### config.mk
export PLATFORM = asap7
export DESIGN_NAME = calc_cmd_sequencer
export DESIGN_NICKNAME = d
export VERILOG_FILES = /design/src/rtl/calc_cmd_sequencer.sv
export SDC_FILE = /design/constraint.sdc
export NUM_CORES = 1
export LEC_CHECK = 0
export ABC_CLOCK_PERIOD_IN_PS = 745
export BUFFER_PORTS_ARGS = -buffer_cell BUFx2_ASAP7_75t_R
export CAP_MARGIN = 20
export CORE_MARGIN = 2
export CORE_UTILIZATION = 60
export CORNER = WC
export DETAILED_ROUTE_END_ITERATION = 10
export PLACE_DENSITY = 0.82
export SKIP_LAST_GASP = 1
export SLEW_MARGIN = 0
export SYNTH_ARGS = -nofsm -noshare
export SYNTH_HDL_FRONTEND = slang
export SYNTH_SLANG_ARGS = --single-unit
### constraint.sdc
# times in ps, capacitances in fF
create_clock -name CLK -period 745 [get_ports CLK]
set_input_delay 111.75 -clock CLK [delete_from_list [all_inputs] [get_ports CLK]]
set_output_delay 111.75 -clock CLK [all_outputs]
set_load 1 [all_outputs]
### src/rtl/calc_cmd_sequencer.sv
// calc_cmd_sequencer: queues host {OP,IN} commands and issues them one at a
// time to the accumulator datapath, capturing results and halting on error.
module calc_cmd_sequencer #(
    parameter int DEPTH = 8,
    parameter int OPW   = 4,
    parameter int INW   = 16,
    parameter int OUTW  = 32,
    localparam int CW   = $clog2(DEPTH + 1),
    localparam int PW   = $clog2(DEPTH)
) (
    input  logic            CLK,
    input  logic            RST,
    input  logic            CMD_VALID,
    output logic            CMD_READY,
    input  logic [OPW-1:0]  CMD_OP,
    input  logic [INW-1:0]  CMD_IN,
    output logic [OPW-1:0]  BB_OP,
    output logic [INW-1:0]  BB_IN,
    input  logic [OUTW-1:0] BB_OUT,
    input  logic [1:0]      BB_ERR,
    output logic            RES_VALID,
    input  logic            RES_READY,
    output logic [OUTW-1:0] RES_DATA,
    output logic [1:0]      RES_ERR,
    output logic            HALTED,
    input  logic            CLR_HALT,
    output logic [CW-1:0]   COUNT
);

    typedef enum logic [2:0] {
        S_INIT,
        S_IDLE,
        S_ISSUE,
        S_CAPTURE,
        S_HALT
    } state_t;

    state_t state, state_nxt;

    logic [OPW+INW-1:0] mem [DEPTH];
    logic [PW-1:0]      wr_ptr, rd_ptr;
    logic [CW-1:0]      count;
    logic               full, empty, push, pop, flush;
    logic [OPW+INW-1:0] cmd_q;
    logic [1:0]         err_q;

    // DZE only counts for Div/Mod, OVF only for Add/Sub.
    function automatic logic [1:0] mask_err(input logic [OPW-1:0] op,
                                            input logic [1:0]     err);
        logic [1:0] m;
        m[0] = err[0] && (op == OPW'(4'b0010) || op == OPW'(4'b0011));
        m[1] = err[1] && (op == OPW'(4'b0101) || op == OPW'(4'b0110));
        return m;
    endfunction

    assign full      = (count == CW'(DEPTH));
    assign empty     = (count == '0);
    assign CMD_READY = !RST && !full;
    assign push      = CMD_VALID && CMD_READY;
    assign pop       = (state == S_IDLE) && !empty && (!RES_VALID || RES_READY);
    assign flush     = (state == S_HALT) && CLR_HALT;
    assign COUNT     = count;
    assign HALTED    = (state == S_HALT);

    always_ff @(posedge CLK) begin
        if (push && !flush) begin
            mem[wr_ptr] <= {CMD_OP, CMD_IN};
        end
    end

    always_ff @(posedge CLK) begin
        if (RST || flush) begin
            wr_ptr <= '0;
            rd_ptr <= '0;
            count  <= '0;
        end else begin
            if (push) wr_ptr <= wr_ptr + PW'(1);
            if (pop)  rd_ptr <= rd_ptr + PW'(1);
            if (push && !pop)      count <= count + CW'(1);
            else if (pop && !push) count <= count - CW'(1);
        end
    end

    always_ff @(posedge CLK) begin
        if (RST) state <= S_INIT;
        else     state <= state_nxt;
    end

    always_comb begin
        state_nxt = state;
        unique case (state)
            S_INIT:    state_nxt = S_IDLE;
            S_IDLE:    if (pop) state_nxt = S_ISSUE;
            S_ISSUE:   state_nxt = S_CAPTURE;
            S_CAPTURE: state_nxt = (err_q != 2'b00) ? S_HALT : S_IDLE;
            S_HALT:    if (CLR_HALT) state_nxt = S_IDLE;
            default:   state_nxt = S_INIT;
        endcase
    end

    always_comb begin
        BB_OP = '0;
        BB_IN = '0;
        if (!RST) begin
            unique case (state)
                S_INIT:  BB_OP = '1;
                S_ISSUE: {BB_OP, BB_IN} = cmd_q;
                default: ;
            endcase
        end
    end

    // Error flags belong to the issue edge, data to the following edge.
    always_ff @(posedge CLK) begin
        if (RST) begin
            cmd_q <= '0;
            err_q <= '0;
        end else begin
            if (pop) cmd_q <= mem[rd_ptr];
            if (state == S_ISSUE) err_q <= mask_err(cmd_q[OPW+INW-1:INW], BB_ERR);
        end
    end

    always_ff @(posedge CLK) begin
        if (RST) begin
            RES_VALID <= 1'b0;
            RES_DATA  <= '0;
            RES_ERR   <= '0;
        end else if (state == S_CAPTURE) begin
            RES_VALID <= 1'b1;
            RES_DATA  <= BB_OUT;
            RES_ERR   <= err_q;
        end else if (RES_VALID && RES_READY) begin
            RES_VALID <= 1'b0;
        end
    end

endmodule

==> flow_summary_export.csv, run 1 <==
group,metric,value,unit
die,die_x,20.0,um
clocking,clockBufferDepth,3,
routing,detail_route.wl_per_cell,2.05,um
worst_setup_path,path_cells,"INVx1, AND3x1, NAND2x1, OAI21x1, BUFx2",
sta,finClkSkew,12.0,ps
worst_setup_path,critPathCaptureType,"primary output",
logic_synthesis,syn_area,153,um^2
logic_synthesis,yosysSeqAreaShare,0.437,
worst_setup_path,critPathSlowestCell,"AND3x1",
worst_setup_path,crit_type,"reg -> out",
cells_and_area,diodes,0,
logic_synthesis,yosys.area.top_type,"DFFHQNx1",
power,ir_drop,2350,uV
worst_setup_path,critPathMaxStageDelay,131,ps
routing,vias,9975,
worst_setup_path,cp.depth,5,
clocking,cts_tree,"built",
worst_setup_path,startpoint_type,"flip-flop",
worst_setup_path,cp_max_fo,20,
worst_setup_path,reg2regPathDepth,6,
die,ios,120,
clocking,clock_latency,145,ps
cells_and_area,final.fill_count,1303,
logic_synthesis,synth.avg_cell_area,0.126,um^2
grt,grt_pass1_vias,8771,
placed_design,place_area,157,um^2
grt,track_usage,0.0835,
die,die_area,399,um^2
clocking,cts_buffers,28,
grt,grt_max_degree,77,
logic_synthesis,synth_top_cells_by_count,"DFFHQNx1 (230), NAND2x1 (219), INVx1 (149)",
power,design_power_total,0.774,mW
routing,vias_per_cell,7.17,
clocking,clkSinkCount,230,
placed_design,dp_hpwl,1890,um
cells_and_area,nets,1319,
clocking,cts_root_buf,"BUFx4",
placed_design,io_buffers,119,
grt,grt_pass1_wl,4550,um
sta,setup_viol_count_final,0,
cells_and_area,fin_util,0.656,
placed_design,pre_cts_slack,195,ps
sta,setup_tns,0,ps
sta,slew_viol_final,0,
placed_design,dp.cells,1343,
logic_synthesis,synthesis.nets,1274,
clocking,clkTransAtPathRegs,25,ps
logic_synthesis,ys_async_sr_fraction,0,
clocking,cts_htree_levels,1,
die,fp.dieH,20.0,um
logic_synthesis,synth.most_common_cell,"DFFHQNx1",
clocking,cts.repair.resized,0,
sta,fmax,1.46,GHz
worst_hold_path,hold_class,"in -> reg",
routing,drc,0,
sta,period_needed,686,ps
routing,drt-total-wl,2860,um
worst_setup_path,arrival,574,ps
power,p_leak,2070,nW
sta,tightest_slew,264,ps
logic_synthesis,synth_top_area_share,0.437,
die,num_rows,58,
cells_and_area,fin_area,164,um^2
logic_synthesis,synth_area_leaders,"DFFHQNx1 (44%), NAND2x1 (12%), OA211x2 (9.1%)",
logic_synthesis,syn_inst,1214,
grt,grt-ovfl-total,0,
cells_and_area,stdcell_count,1392,
sta,period_share,0.921,
sta,slew_headroom,0.174,
logic_synthesis,dominantRegCellSynth,"DFFHQNx1",
clocking,cts_setup_buffers,0,
routing,drt_iter0_drc,333,
sta,final_hold_viol_count,0,
worst_setup_path,path_delay_family,"simple AND/OR/NAND/NOR gates",
routing,ant_nets,0,
die,start_util,0.615,
status,status,"completed",
sta,rsz0062_at_grt,"false",
logic_synthesis,ys_ff_latch,230,
power,power_density,4730,nW/um^2
worst_setup_path,required,633,ps
worst_setup_path,worst-path-buf-inv,2,
routing,firstDrtPassIters,4,
worst_hold_path,worstHoldPathCells,2,
run,maxCapViolations,0,
logic_synthesis,ys_warn_count,1,
die,core_area,249,um^2
logic_synthesis,ys_types,32,
placed_design,place_congestion,0.539,
cells_and_area,layout-drive-gt1-share,0.338,
sta,hold_slack,15.7,ps
sta,fin_ws,58.9,ps
cells_and_area,syn_to_final_growth,6.69,%
[timing repair]
item,CTS,global route
endpoints found under the hold margin,2,1
hold buffers,1,1
setup endpoints to repair,0,0
[path summary, 6_finish.rpt]
kind / endpoint / slack, ps / startpoint
worst max-delay path: BB_OP[3] / 59 / state[1]
worst min-delay path: RES_DATA[11] / 16 / BB_OUT[11]
worst max register to register: mem[5][3] / 188 / state[2]
worst min register to register: mem[7][8] / 98 / mem[7][8]
[cells in the final DEF (no fill, tap or decap), types with 3 or more instances in the layout]
master	synthesis	final
AND2x2	10	10
AND3x1	39	39
AND4x1	5	5
AND5x2	3	3
AO21x1	86	86
BUFx2	91	132
BUFx3	12	5
BUFx4	0	3
BUFx4f	6	6
BUFx5	0	5
BUFx8	0	26
DFFHQNx1	230	229
INVx1	149	149
NAND2x1	219	219
NOR2x1	67	67
OA211x2	119	119
OA21x2	106	106
OAI21x1	5	5
OR3x1	8	8
OR4x1	23	23
OR5x1	5	5
[layer usage]
layer	GRT usage	routed length, um	share of wire	vias to the layer above
M2	0.224	1300	0.45	5374
M5	0.0176	65	0.023	0
M4	0.0200	259	0.091	60
M6	0	0	0	0
M1	-	-	-	4055
M3	0.148	1230	0.43	486
M7	0	0	0	-
[where the power goes]
group | leakage (nW) | internal [mW] | switching, mW
Combinational | 1250 | 0.0900 | 0.0834
Sequential | 707 | 0.347 | 0.0298
Clock | 117 | 0.123 | 0.0978
Total | 2070 | 0.560 | 0.211
[cells by family (layout without fill, tap and decap cells)]
family,after synthesis,count (layout),synth area share
flip-flops,230,230,0.437
adder cells (fa/ha/maj),1,1,0.00133
AND/OR/NAND/NOR,386,386,0.229
XOR/XNOR,4,4,0.00418
AO/OA/AOI/OAI,322,322,0.220
buffers and inverters,271,333,0.108
[final cells by class]
class	count	area (um^2)	share of cell area
Clock buffer	45	6.42	0.0392
Clock inverter	2	0.146	0.000891
Inverter	151	6.63	0.0405
Multi-Input combinational cell	713	69.7	0.426
Sequential cell	230	67.1	0.410
Tap cell	116	3.38	0.0207
Timing Repair Buffer	135	10.3	0.0628
[registers in the layout, summed over array words and instances, names as in the netlist]
name,cells
COUNT,4
RES_DATA,32
RES_ERR,2
RES_VALID,1
cmd_q,20
err_q,2
mem,160
rd_ptr,3
state,3
wr_ptr,3
Power figures use the tool's default switching activity.
==> run 2, diff against run 1 <==
--- a/config.mk
+++ b/config.mk
@@ -11,7 +11,9 @@
 export CORE_MARGIN = 2
 export CORE_UTILIZATION = 60
 export CORNER = WC
+export CTS_BUF_LIST = BUFx8_ASAP7_75t_R
 export DETAILED_ROUTE_END_ITERATION = 10
+export HOLD_SLACK_MARGIN = 6.0
 export PLACE_DENSITY = 0.82
 export SKIP_LAST_GASP = 1
 export SLEW_MARGIN = 0
==> flow_summary_export.csv, run 2 (synthesized netlist as in run 1, its figures left out) <==
group,metric,value,unit
die,num_rows,58,
worst_setup_path,cp_max_fo,20,
run,maxCapViolations,0,
sta,hold_slack,30.6,ps
placed_design,dp.cells,1343,
routing,wirelength_m2,1290,um
clocking,cts_root_buf,"BUFx8",
grt,grt_pass1_vias,8779,
routing,firstDrtPassIters,4,
worst_setup_path,startpoint_type,"flip-flop",
cells_and_area,syn_to_final_growth,6.70,%
clocking,clkTransAtPathRegs,23,ps
placed_design,place_area,157,um^2
routing,drt-total-wl,2840,um
cells_and_area,layout_commonest_cell,"DFFHQNx1",
routing,vias_per_cell,7.20,
placed_design,io_buffers,119,
sta,tightest_slew,268,ps
cells_and_area,fin_util,0.656,
routing,drc,0,
die,ios,120,
die,die_x,20.0,um
worst_setup_path,critPathCaptureType,"primary output",
sta,setup_tns,0,ps
placed_design,place_congestion,0.539,
sta,slew_headroom,0.163,
sta,period_needed,660,ps
grt,grt-ovfl-total,0,
worst_setup_path,required,633,ps
grt,track_usage,0.0829,
die,core_area,249,um^2
clocking,cts_hold_buffers,0,
grt,grt_pass1_wl,4530,um
routing,vias,10000,
worst_hold_path,hold_class,"in -> reg",
sta,fin_ws,85.1,ps
clocking,cts_tree,"built",
routing,route.m4.wl,260,um
sta,final_hold_viol_count,0,
sta,slew_viol_final,0,
cells_and_area,fin_area,164,um^2
clocking,cts_htree_levels,1,
clocking,cts.repair.resized,0,
clocking,clkSinkCount,230,
cells_and_area,mostFrequentLayoutCells,"DFFHQNx1 (229), NAND2x1 (219), INVx1 (158)",
cells_and_area,stdcell_count,1390,
routing,drt_iter0_drc,333,
die,start_util,0.615,
power,p_leak,2070,nW
cells_and_area,diodes,0,
placed_design,dp_hpwl,1890,um
clocking,clock_latency,118,ps
grt,grt_max_degree,77,
sta,fmax,1.52,GHz
clocking,clockBufferDepth,3,
die,fp.dieH,20.0,um
power,ir_drop,2260,uV
routing,ant_nets,0,
power,power_density,4740,nW/um^2
worst_setup_path,arrival,548,ps
placed_design,pre_cts_slack,195,ps
routing,topRoutingLayerUsed,"M5",
clocking,cts_buffers,28,
clocking,cts_setup_buffers,0,
cells_and_area,layout-drive-gt1-share,0.330,
cells_and_area,largest_reg_flops,160,
sta,rsz0062_at_grt,"false",
sta,setup_viol_count_final,0,
power,design_power_total,0.776,mW
cells_and_area,nets,1317,
cells_and_area,largest_register,"mem",
cells_and_area,final.fill_count,1295,
worst_setup_path,crit_type,"reg -> out",
routing,wl_m3,1220,um
cells_and_area,top_regs,"mem (160), RES_DATA (32), cmd_q (20)",
die,die_area,399,um^2
sta,period_share,0.886,
sta,finClkSkew,8.15,ps
routing,detail_route.wl_per_cell,2.04,um
status,status,"completed",
run 2: cell types whose count changed in the layout (fill, tap and decap cells not counted), sizes merged:
cell  change
BUF      -12
INV      +10
run 2: cell type report:
| cell class | instances | area [um^2] | area share |
|---|---|---|---|
| Clock buffer | 35 | 6.12 | 0.0374 |
| Sequential cell | 230 | 67.1 | 0.410 |
| Multi-Input combinational cell | 713 | 69.7 | 0.426 |
| Clock inverter | 12 | 0.598 | 0.00365 |
| Tap cell | 116 | 3.38 | 0.0207 |
| Timing Repair Buffer | 133 | 10.1 | 0.0619 |
| Inverter | 151 | 6.63 | 0.0405 |
run 2: worst paths after layout:
path         cells after the start  startpoint    endpoint  slack (ps)
max reg2reg                      6    state[2]  mem[5][19]         191
min                              2         RST    state[2]          31
min reg2reg                      2   mem[7][8]   mem[7][8]          98
max                              5    state[1]    BB_OP[3]          85
run 2: critical path: stages, from the launching register on:
cell	delay (ps)
DFFHQNx1	114
INVx1	46
AND3x1	133
NAND2x1	69
OAI21x1	30
BUFx2	35
run 2: report_power, final:
group          switching [mW]  internal (mW)
combinational          0.0837         0.0899
clock                  0.0972          0.126
sequential             0.0297          0.347
run 2: layer usage:
layer,up-vias,GRT usage
M7,-,0
M6,0,0
M5,0,0.0167
M4,57,0.0193
M3,490,0.147
M2,5406,0.223
M1,4051,-
==> run 3, diff against run 2 <==
--- a/config.mk
+++ b/config.mk
@@ -15,6 +15,7 @@
 export DETAILED_ROUTE_END_ITERATION = 10
 export HOLD_SLACK_MARGIN = 6.0
 export PLACE_DENSITY = 0.82
+export RECOVER_POWER = 100
 export SKIP_LAST_GASP = 1
 export SLEW_MARGIN = 0
 export SYNTH_ARGS = -nofsm -noshare
==> flow_summary_export.csv, run 3 (synthesized netlist as in run 1, its figures left out) <==
group,metric,value,unit
worst_setup_path,critPathCaptureType,"primary output",
cells_and_area,largest_register,"mem",
die,num_rows,58,
clocking,cts_setup_buffers,0,
routing,vias,9898,
clocking,cts_root_buf,"BUFx8",
die,ios,120,
routing,wirelength_m2,1290,um
routing,drt_iter0_drc,326,
routing,firstDrtPassIters,4,
power,p_sw_frac,0.271,
worst_setup_path,crit_type,"reg -> out",
cells_and_area,layout-drive-gt1-share,0.326,
power,power_density,4770,nW/um^2
routing,drt-total-wl,2840,um
power,comb_power_share,0.226,
grt,track_usage,0.0829,
sta,final_hold_viol_count,0,
worst_setup_path,critPathSlowestCell,"AND3x1",
clocking,clkTransAtPathRegs,23,ps
worst_setup_path,worst-path-buf-inv,2,
run,maxCapViolations,0,
die,fp.dieH,20.0,um
worst_setup_path,startpoint_type,"flip-flop",
sta,slew_headroom,-0.348,
routing,drc,0,
status,violations,"slew limit",
grt,grt_max_degree,77,
status,status,"finished with violations",
power,p_int,0.564,mW
worst_setup_path,required,633,ps
power,design_power_total,0.777,mW
worst_setup_path,arrival,548,ps
routing,route.m4.wl,263,um
worst_setup_path,path_cells,"INVx1, AND3x1, NAND2x1, OAI21x1, BUFx2",
placed_design,io_buffers,119,
sta,setup_tns,0,ps
cells_and_area,nets,1317,
power,seqPwrFrac,0.486,
clocking,clock_latency,118,ps
clocking,clockBufferDepth,3,
die,core_area,249,um^2
worst_setup_path,cp_max_fo,20,
routing,detail_route.wl_per_cell,2.04,um
routing,wl_m3,1220,um
clocking,cts_tree,"built",
clocking,cts.repair.resized,0,
routing,vias_per_cell,7.12,
cells_and_area,top_regs,"mem (160), RES_DATA (32), cmd_q (20)",
power,ir_drop,2280,uV
worst_hold_path,hold_class,"in -> reg",
cells_and_area,layout_commonest_cell,"DFFHQNx1",
cells_and_area,syn_to_final_growth,6.15,%
clocking,cts_buffers,28,
sta,period_needed,660,ps
power,p_leak,2050,nW
die,die_x,20.0,um
sta,tightest_slew,431,ps
cells_and_area,diodes,0,
sta,fmax,1.52,GHz
worst_setup_path,critPathMaxStageDelay,133,ps
clocking,clkSinkCount,230,
sta,period_share,0.885,
grt,grt_pass1_wl,4530,um
placed_design,place_congestion,0.539,
cells_and_area,mostFrequentLayoutCells,"DFFHQNx1 (230), NAND2x1 (219), INVx1 (159)",
sta,finClkSkew,7.99,ps
cells_and_area,fin_util,0.653,
placed_design,dp_hpwl,1890,um
grt,grt-ovfl-total,0,
cells_and_area,largest_reg_flops,160,
clocking,cts_hold_buffers,0,
grt,grt_pass1_vias,8779,
power,p_sw,0.210,mW
clocking,cts_htree_levels,1,
sta,setup_viol_count_final,0,
sta,rsz0062_at_grt,"false",
die,die_area,399,um^2
sta,slew_viol_final,199,
routing,ant_nets,0,
power,p_clk_frac,0.288,
die,start_util,0.615,
worst_setup_path,path_delay_family,"simple AND/OR/NAND/NOR gates",
## run 3: path summary, 6_finish.rpt
check                                 from          to  slack (ps)  cells past startpoint
worst max-delay path              state[1]    BB_OP[3]          85                      5
worst min register to register  mem[1][15]  mem[1][15]          97                      2
worst max register to register    COUNT[2]  mem[4][12]          88                      6
worst min-delay path                   RST    state[2]          30                      2
## run 3: cell type report
cell class,count,area (um^2)
Fill cell,1311,86.7
Multi-Input combinational cell,713,69.3
Sequential cell,230,67.1
Timing Repair Buffer,133,9.70
Inverter,151,6.62
Clock buffer,35,6.12
Tap cell,116,3.38
Clock inverter,12,0.598
## run 3: layer usage
metal / GRT usage / share of wire / up-vias
M5: 0.0167 / 0.023 / 0
M7: 0 / 0 / -
M4: 0.0193 / 0.093 / 57
M6: 0 / 0 / 0
M3: 0.147 / 0.43 / 487
M2: 0.223 / 0.45 / 5303
M1: - / - / 4051
## run 3: power groups by stage
stage	clock network (mW)	logic [mW]	registers, mW
global route	0.235	0.186	0.380
finish	0.224	0.176	0.377
floorplan	0	0.159	0.381
global placement	0	0.172	0.386
detailed placement	0	0.174	0.387
CTS	0.226	0.175	0.378
## run 3: through the flow
step                      hold WS (ps)  area, um^2  setup slack, ps  instances
after floorplan                   95.3         153              270       1214
after global placement            97.3         157              198       1343
after detailed placement          97.0         157              195       1343
after CTS                         26.7         164             82.4       1390
after global routing              25.3         163             57.4       1390
final                             30.4         163             85.5       1390
